**config.mk**
```make
export PLATFORM = ihp-sg13g2
export DESIGN_NAME = gps_srq_snap
export DESIGN_NICKNAME = d
export VERILOG_FILES = /design/src/rtl/gps_srq_snap_pkg.sv /design/src/rtl/gps_srq_snap_piso.sv /design/src/rtl/gps_srq_snap.sv
export SDC_FILE = /design/constraint.sdc
export NUM_CORES = 1
export LEC_CHECK = 0
export ABC_AREA = 1
export BUFFER_PORTS_ARGS = -buffer_cell sg13g2_buf_2
export CORE_MARGIN = 24
export CORE_UTILIZATION = 45
export DETAILED_ROUTE_END_ITERATION = 8
export PLACE_DENSITY = 0.68
export SYNTH_ARGS = -nofsm -noshare
export SYNTH_HDL_FRONTEND = slang
export SYNTH_SLANG_ARGS = --single-unit
```
**constraint.sdc**
```tcl
create_clock -name clk -period 2.1 [get_ports clk]
set_input_delay 0.105 -clock clk [delete_from_list [all_inputs] [get_ports clk]]
set_output_delay 0.105 -clock clk [all_outputs]
set_load 0.02 [all_outputs]
```
**src/rtl/gps_srq_snap_pkg.sv**
```systemverilog
// gps_srq_snap_pkg
// Shared constants for the GPS service-request / snapshot serialiser:
// default channel and field widths, frame-length helpers and the encodings
// of the frame-select register.
// No ports (package).
package gps_srq_snap_pkg;

  localparam int DEF_CHANS     = 12;
  localparam int DEF_REPL_BITS = 16;
  localparam int DEF_TICK_BITS = 48;
  localparam int DEF_MISS_BITS = 4;

  // Which serial frame currently drives ser.
  localparam logic [1:0] SEL_NONE = 2'd0;
  localparam logic [1:0] SEL_SRQ  = 2'd1;
  localparam logic [1:0] SEL_SNAP = 2'd2;
  localparam logic [1:0] SEL_MISS = 2'd3;

  // Frame lengths in bits.
  function automatic int srq_len(input int chans);
    return chans + 1;
  endfunction

  function automatic int snap_len(input int chans, input int tick_bits, input int repl_bits);
    return tick_bits + chans + chans * repl_bits;
  endfunction

  function automatic int miss_len(input int chans, input int miss_bits);
    return chans * miss_bits;
  endfunction

  localparam int DEF_SRQ_LEN  = srq_len(DEF_CHANS);
  localparam int DEF_SNAP_LEN = snap_len(DEF_CHANS, DEF_TICK_BITS, DEF_REPL_BITS);
  localparam int DEF_MISS_LEN = miss_len(DEF_CHANS, DEF_MISS_BITS);

endpackage

```
**src/rtl/gps_srq_snap_piso.sv**
```systemverilog
// gps_piso
// Parallel-in / serial-out register. The parallel word is captured on load;
// each shift moves it one place towards the MSB, filling with zero, so once
// the word has been fully shifted out ser stays low.
// Ports:
//   clk   - clock
//   rst   - synchronous active-high reset, clears the register
//   load  - capture din (takes precedence over shift)
//   shift - advance by one bit
//   din   - parallel word, MSB is presented first
//   ser   - current MSB
module gps_piso #(
  parameter int WIDTH = 8
) (
  input  logic             clk,
  input  logic             rst,
  input  logic             load,
  input  logic             shift,
  input  logic [WIDTH-1:0] din,
  output logic             ser
);

  logic [WIDTH-1:0] r_data;

  always_ff @(posedge clk) begin
    if (rst) begin
      r_data <= '0;
    end else if (load) begin
      r_data <= din;
    end else if (shift) begin
      r_data <= r_data << 1;
    end
  end

  assign ser = r_data[WIDTH-1];

endmodule

```
**src/rtl/gps_srq_snap.sv**
```systemverilog
// gps_srq_snap
// Service-request and snapshot serialiser for the GPS correlator bank.
// Latches per-channel epoch pulses, counts epochs that arrive before the
// previous one was serviced, and serialises one of three frames:
//   SRQ  : {host_srq, (noted|srq_in) & mask}
//   SNAP : {ticks, srq_in|noted, replica}      (single-cycle, coherent)
//   MISS : {miss[CHANS-1], ..., miss[0]}       (counters cleared on capture)
// Ports:
//   clk, rst              - clock, synchronous active-high reset
//   srq_in                - per-channel epoch pulses
//   host_srq              - host service request (level)
//   mask_wr, mask_din     - channel mask write
//   ticks, replica        - snapshot sources (replica ch0 in LSBs)
//   load_srq/snap/miss    - frame capture strobes (priority srq>snap>miss)
//   shift                 - advance the selected frame by one bit
//   ser                   - MSB of the selected frame
//   srq_pending           - |(noted & mask) | host_srq
module gps_srq_snap
  import gps_srq_snap_pkg::*;
#(
  parameter int CHANS     = DEF_CHANS,
  parameter int REPL_BITS = DEF_REPL_BITS,
  parameter int TICK_BITS = DEF_TICK_BITS,
  parameter int MISS_BITS = DEF_MISS_BITS
) (
  input  logic                       clk,
  input  logic                       rst,
  input  logic [CHANS-1:0]           srq_in,
  input  logic                       host_srq,
  input  logic                       mask_wr,
  input  logic [CHANS-1:0]           mask_din,
  input  logic [TICK_BITS-1:0]       ticks,
  input  logic [CHANS*REPL_BITS-1:0] replica,
  input  logic                       load_srq,
  input  logic                       load_snap,
  input  logic                       load_miss,
  input  logic                       shift,
  output logic                       ser,
  output logic                       srq_pending
);

  localparam int SRQ_LEN  = srq_len(CHANS);
  localparam int SNAP_LEN = snap_len(CHANS, TICK_BITS, REPL_BITS);
  localparam int MISS_LEN = miss_len(CHANS, MISS_BITS);

  logic [CHANS-1:0] r_noted;
  logic [CHANS-1:0] r_mask;
  logic [1:0]       r_sel;

  // Load arbitration: only the highest-priority strobe captures its frame.
  logic w_srq_win;
  logic w_snap_win;
  logic w_miss_win;
  logic w_any_load;
  logic w_shift_ok;

  assign w_srq_win  = load_srq;
  assign w_snap_win = load_snap & ~load_srq;
  assign w_miss_win = load_miss & ~load_srq & ~load_snap;
  assign w_any_load = load_srq | load_snap | load_miss;
  // A load in the same cycle suppresses the shift.
  assign w_shift_ok = shift & ~w_any_load;

  // Frame sources.
  logic [SRQ_LEN-1:0]  w_srq_frame;
  logic [SNAP_LEN-1:0] w_snap_frame;
  logic [MISS_LEN-1:0] w_miss_frame;

  // A pulse coinciding with load_srq is already part of this frame, yet
  // is still kept in noted for the following frame.
  assign w_srq_frame  = {host_srq, (r_noted | srq_in) & r_mask};
  assign w_snap_frame = {ticks, srq_in | r_noted, replica};

  always_ff @(posedge clk) begin
    if (rst) begin
      r_noted <= '0;
      r_mask  <= '0;
      r_sel   <= SEL_NONE;
    end else begin
      r_noted <= load_srq ? srq_in : (r_noted | srq_in);
      if (mask_wr) begin
        r_mask <= mask_din;
      end
      if (w_srq_win) begin
        r_sel <= SEL_SRQ;
      end else if (w_snap_win) begin
        r_sel <= SEL_SNAP;
      end else if (w_miss_win) begin
        r_sel <= SEL_MISS;
      end
    end
  end

  // Missed-epoch counters: a second pulse on a channel that is still noted
  // (and not being serviced this cycle) is a missed epoch. Masked channels
  // count too. Clearing on capture keeps a coincident increment as 1.
  genvar gi;
  generate
    for (gi = 0; gi < CHANS; gi++) begin : g_miss
      logic                 w_inc;
      logic [MISS_BITS-1:0] r_cnt;

      assign w_inc = srq_in[gi] & r_noted[gi] & ~load_srq;

      always_ff @(posedge clk) begin
        if (rst) begin
          r_cnt <= '0;
        end else if (w_miss_win) begin
          r_cnt <= w_inc ? MISS_BITS'(1) : '0;
        end else if (w_inc && (r_cnt != {MISS_BITS{1'b1}})) begin
          r_cnt <= r_cnt + 1'b1;
        end
      end

      assign w_miss_frame[gi*MISS_BITS +: MISS_BITS] = r_cnt;
    end
  endgenerate

  logic w_ser_srq;
  logic w_ser_snap;
  logic w_ser_miss;

  gps_piso #(.WIDTH(SRQ_LEN)) u_piso_srq (
    .clk   (clk),
    .rst   (rst),
    .load  (w_srq_win),
    .shift (w_shift_ok & (r_sel == SEL_SRQ)),
    .din   (w_srq_frame),
    .ser   (w_ser_srq)
  );

  gps_piso #(.WIDTH(SNAP_LEN)) u_piso_snap (
    .clk   (clk),
    .rst   (rst),
    .load  (w_snap_win),
    .shift (w_shift_ok & (r_sel == SEL_SNAP)),
    .din   (w_snap_frame),
    .ser   (w_ser_snap)
  );

  gps_piso #(.WIDTH(MISS_LEN)) u_piso_miss (
    .clk   (clk),
    .rst   (rst),
    .load  (w_miss_win),
    .shift (w_shift_ok & (r_sel == SEL_MISS)),
    .din   (w_miss_frame),
    .ser   (w_ser_miss)
  );

  always_comb begin
    ser = 1'b0;
    case (r_sel)
      SEL_SRQ:  ser = w_ser_srq;
      SEL_SNAP: ser = w_ser_snap;
      SEL_MISS: ser = w_ser_miss;
      default:  ser = 1'b0;
    endcase
  end

  assign srq_pending = (|(r_noted & r_mask)) | host_srq;

endmodule
```
**Word-level counts from Yosys, hierarchy flattened**

Cells that the tools add are included.

- $add $sub $neg: 12
- Equal/unequal tests: 15
- Muxes and demuxes: 47
- Bitwise gates (word level): 40
- Reductions and logical operators: 31

Operators by type and width:

| cell | number |
|---|---|
| two-way mux 252 bit | 2 |
| two-way mux 4 bit | 24 |
| two-way mux 48 bit | 2 |
| adder 4 x 1 -> 4 bit, second input constant | 12 |
| inequality test 4 bit, second input constant | 12 |
| nonzero test 2 bit | 16 |
| AND 1 bit | 31 |
| two-way mux 13 bit | 2 |
| AND 12 bit | 2 |
| two-way mux 1 bit | 13 |
| logical AND 1 bit | 12 |
| two-way mux 12 bit | 1 |
| bitwise OR 12 bit | 1 |
| OR reduction 12 bit | 1 |
| equality test 2 bit, second input constant | 2 |
| two-way mux 2 bit | 2 |
| inverter 1 bit | 3 |
| bitwise OR 1 bit | 3 |
| one-hot mux 1 bit (3 select lines) | 1 |
| nonzero test 3 bit | 1 |
| equality test 2 x 1 -> 1 bit, second input constant | 1 |
| OR reduction 2 bit | 1 |

- Bits in registers: 387
- Input bits: 272
- Output and inout bits: 2
- Word-level logic and storage cells: 164

**Longest topological paths before layout**

- Word-level depth: 7
- Mapped depth: 13
- Depth with buffers taken out: 8

**By module**

From an unflattened synthesis, not the netlist that was laid out.

- Cells, all modules: 2,858
- Area total of the unflattened synthesis: 39,689.9 sq um

By module, submodules not included:

| module | times used | cells an instance | area each (sq um) | sequential area each (sq um) |
|---|---|---|---|---|
| gps_piso (u_piso_snap) | 1 | 1,903 | 26,466.6 | 12,345.2 |
| gps_srq_snap | 1 | 499 | 6,878.4 | 3,625.2 |
| gps_piso (u_piso_miss) | 1 | 361 | 4,985.9 | 2,351.5 |
| gps_piso (u_piso_srq) | 1 | 95 | 1,358.9 | 636.9 |

**Worst setup path after synthesis**

OpenSTA, ideal clock, no wires.

- Path type: reg-to-reg
- Start: reg r_sel[1]
- End: reg u_piso_snap.r_data[204]
- Setup time: 0.124 ns
- Data arrival time: 0.896 ns
- Data required time: 1.976 ns
- Slack: 1.080 ns
- Cell stages (with the launch flop): 11
- Path buffers: 4
- Clock period less this slack: 1.020 ns
- Path through: dfrbpq_1 nor2b_1 nand3_1 buf_4 nand2_2 buf_8 buf_16 buf_16 nand2_2 nand2_1 nor2_1

- Longest elaborated chain between the ends: 3

RTL lines:

| what | line | source |
|---|---|---|
| from (decl) | gps_srq_snap.sv:48 | `logic [1:0] r_sel;` |
| from (signal assigned) | gps_srq_snap.sv:78 | `r_sel <= SEL_NONE;` |
| from (signal assigned) | gps_srq_snap.sv:85 | `r_sel <= SEL_SRQ;` |
| from (signal assigned) | gps_srq_snap.sv:87 | `r_sel <= SEL_SNAP;` |
| equality test 2 bit | gps_srq_snap.sv:136 | `.shift (w_shift_ok & (r_sel == SEL_SNAP)),` |
| AND 1 bit | gps_srq_snap.sv:136 |  |
| nonzero test 2 bit (no source line) | n/a |  |
| to (signal assigned) | gps_srq_snap_piso.sv:29 | `r_data <= din;` |
| to (signal assigned) | gps_srq_snap_piso.sv:31 | `r_data <= r_data << 1;` |
| to (decl) | gps_srq_snap_piso.sv:23 | `logic [WIDTH-1:0] r_data;` |

Every way passes these cells.
A chain may end at the register's enable or synchronous reset.

**Worst setup path after layout**

- Start: reg r_sel[1]
- End: reg u_piso_snap.r_data[49]

Same word-level chain as after synthesis.

==> key figures <==
Outcome
  – Status: completed

Power
  – Power density cells: 381 nW/um^2
  – NetSw: 3380 uW
  – Seq pwr share: a little under three fifths
  – Int Pwr: between 15000 and 20000 uW
  – Maximum vdd drop: 10.9 mV
  – LEAKAGE: roughly 3 uW
  – Sw Ratio: 17.8%
  – Comb pwr share: under 10%
  – Clock share of power: 36.0%

Synthesis
  – Yosys cell types: 25
  – Synth warn: 1
  – Post-Synthesis Cells: 3082
  – Sequential cell area fraction in the yosys report: 44.4%
  – Syn Std Cell Area: around 43000 sq um
  – FF+latch count, synth: slightly below 400
  – Syn Area/Cell: 13.9 sq um

Placement
  – Post-DP HPWL: ~66000 um
  – Port bufs: about 270
  – Gpl congestion: 0.580
  – Post-Place Cell Area: 46700 sq um
  – Placed Cells: between 3000 and 4000

Setup path
  – Critical path class: flop to flop
  – Worst Path Required: 2.26 ns
  – Crit path top cell by count: buf_1
  – Arrival time worst endpoint: about 1.8 ns
  – Max incr delay on CP: about 0.2 ns
  – Kind of cell adding the most delay to the critical path: buffers and inverters
  – Crit path from: r_sel[1]
  – Crit-path cells: nor2b_1 -> nand3_1 -> buf_1 -> buf_1 -> buf_1 -> buf_1 -> buf_1 -> nand3_1 -> nand2_1 -> nor2_1
  – Buf/Inv on CP: 5
  – Slowest cell on crit path: dfrbpq_1
  – Crit-path max FO: 8
  – Setup crit start kind: flop
  – RR Startpoint: r_sel[1]
  – CP Capture Type: flop

Global routing
  – Gr ovfl total: 0
  – Global-route wire length before repair: 131000 um
  – Vias in the first global route: 20800
  – Largest net degree at the start of global routing: 9
  – Total track usage: 8.46%
  – Antenna violations before repair: 0

Floorplanning
  – Num ports: around 270
  – Tapcell Cnt: 0
  – Die Footprint: 127000 sq um
  – Die H: between 300 and 400 um
  – Rows: 80
  – Area of the core: around 93000 sq um
  – Initial Util: between 40% and 50%
  – Chip Width: 356 um

Timing
  – Final setup TNS: 0 ns
  – Max-fanout violation count: 0
  – Pins over their slew limit: 0
  – Clk_skew: 0.00771 ns
  – Fin crit period: roughly 1.6 ns
  – Fin Hold WS: 0.0501 ns
  – Worst-margin pin slew: between 0.2 and 0.3 ns
  – Top achievable clock speed: 608 MHz
  – Final period util: 78.3%
  – Final Hold Viols: 0
  – Rel. slew slack: 89.6%
  – Final setup viols: 0
  – RSZ-0062 raised after global routing: no

CTS
  – H-tree levels: 3
  – Clock latency on the worst-skew pair: 0.29 ns
  – Clock root buffer: buf_16
  – Longest Clk Path Bufs: 3
  – Clock slew at reported path FFs: 0.02 ns
  – CTS tree: built
  – Clock Sinks: 387
  – Post-cts resize count: 0
  – Total CTS buffers: 58

Finish
  – Fill cells: 5479
  – Non-filler cells, final: slightly below 4000
  – Layout cell share with drive strength beyond 1: 15.9%
  – Area occupied by multi-input gates: roughly 18000 sq um
  – P&R area growth vs syn: 16.8%
  – Fin area: 49900 sq um
  – Fin nets: around 4200
  – Reg area: 19000 sq um
  – Antenna cells: 0

Job
  – Maxcap violations: 0

Route
  – Final wirelength: between 80000 and 90000 um
  – Drt via density: 5.04
  – Number of remaining DRC errors: 0
  – Number of DRC markers in iteration 0: 842
  – Via count: 19900
  – WL per Instance: around 21 um
  – Detailed Routing Iterations Pass 1: 5
  – ANT nets after route: 0

Min path
  – Worst hold start: load_srq
  – Hold WC Path Type: input pin to flop
## worst paths after layout
check,cells after the start,end,slack [ns]
worst max-delay path,10,u_piso_snap.r_data[49],0.46
worst min-delay path,2,r_sel[1],0.05
worst max register to register,10,u_piso_snap.r_data[49],0.46
worst min register to register,2,u_piso_snap.r_data[197],0.31
## registers in the layout (all words and copies together), names as in the netlist
| register | count |
|---|---|
| r_mask | 12 |
| g_miss.r_cnt | 48 |
| u_piso_snap.r_data | 252 |
| r_sel | 2 |
| u_piso_miss.r_data | 48 |
| r_noted | 12 |
| u_piso_srq.r_data | 13 |
## stage by stage
step | util [%] | power [uW] | setup slack, ns
3_3_place_gp | 50.1 | 12200 | 0.425
2_1_floorplan | - | 11900 | 1.08
3_5_place_dp | 50.1 | 12200 | 0.388
5_1_grt | 53.6 | 19600 | 0.248
4_1_cts | 53.6 | 19100 | 0.440
6_report | 53.6 | 19000 | 0.455
## final cells by class
type / count / share of cell area, %
sequential: 387 / 38.0
inverter: 352 / 3.88
clock buffer: 66 / 5.99
multi-input combinational: 2121 / 35.7
tie: 387 / 5.62
timing repair buffer: 629 / 10.8
## routing by layer
metal   track usage, %  routed length [um]  part of all wire (%)  vias up
Metal1               -                   -                     -    11300
Metal2            18.3               40300                    49     8434
Metal3            15.7               41900                    50      151
Metal4         0.00996                 691                  0.83        2
Metal5               0                  37                 0.045        -
## repair_timing
action,4_1_cts,5_1_grt
endpoints found under the hold margin,14,0
hold buffers,17,0
setup buffers,0,0
endpoints found under the setup margin,0,0
## power groups by stage
stage	combinational (uW)	clock (uW)	sequential, uW
CTS	1670	6950	10500
global placement	1630	0	10600
detailed placement	1640	0	10600
finish	1680	6850	10500
global route	1910	7220	10500
floorplan	1340	0	10600
## cell usage after synthesis
cell type / instances / share of area [%]
a21o_1: 1 / 0.030
a21oi_1: 407 / 8.6
a221oi_1: 1 / 0.034
buf_1: 62 / 1.1
buf_16: 28 / 3.0
buf_2: 33 / 0.70
buf_4: 37 / 1.3
buf_8: 61 / 3.4
dfrbpq_1: 387 / 44
inv_1: 348 / 4.4
inv_2: 2 / 0.034
inv_4: 1 / 0.025
inv_8: 1 / 0.042
nand2_1: 492 / 8.4
nand2_2: 251 / 6.4
nand2b_1: 3 / 0.064
nand3_1: 293 / 6.2
nand3b_1: 1 / 0.030
nor2_1: 543 / 9.2
nor2_2: 5 / 0.13
nor2b_1: 20 / 0.42
nor3_1: 5 / 0.11
nor3_2: 1 / 0.038
o21ai_1: 98 / 2.1
tiehi: 1 / 0.017
## cell families (layout without fill, tap and decap cells)
logic type,after synthesis,in the layout,synth area share [%]
other,1,387,0.0170
AO/OA/AOI/OAI,507,507,10.8
AND/OR/NAND/NOR,1614,1614,31.0
buffers and inverters,573,1047,13.9
flip-flops,387,387,44.4
## cells in the final DEF (no fill, tap or decap), drive strengths merged
cell type    instances
a221oi               1
nor2b               20
a21oi              407
nor3                 6
inv                352
dfrbpq             387
o21ai               98
a21o                 1
nand3              293
nand2b               3
tiehi              387
nand2              743
nor2               548
buf                678
nand3b               1
dlygate4sd3         17
Power figures use the tool's default switching activity.
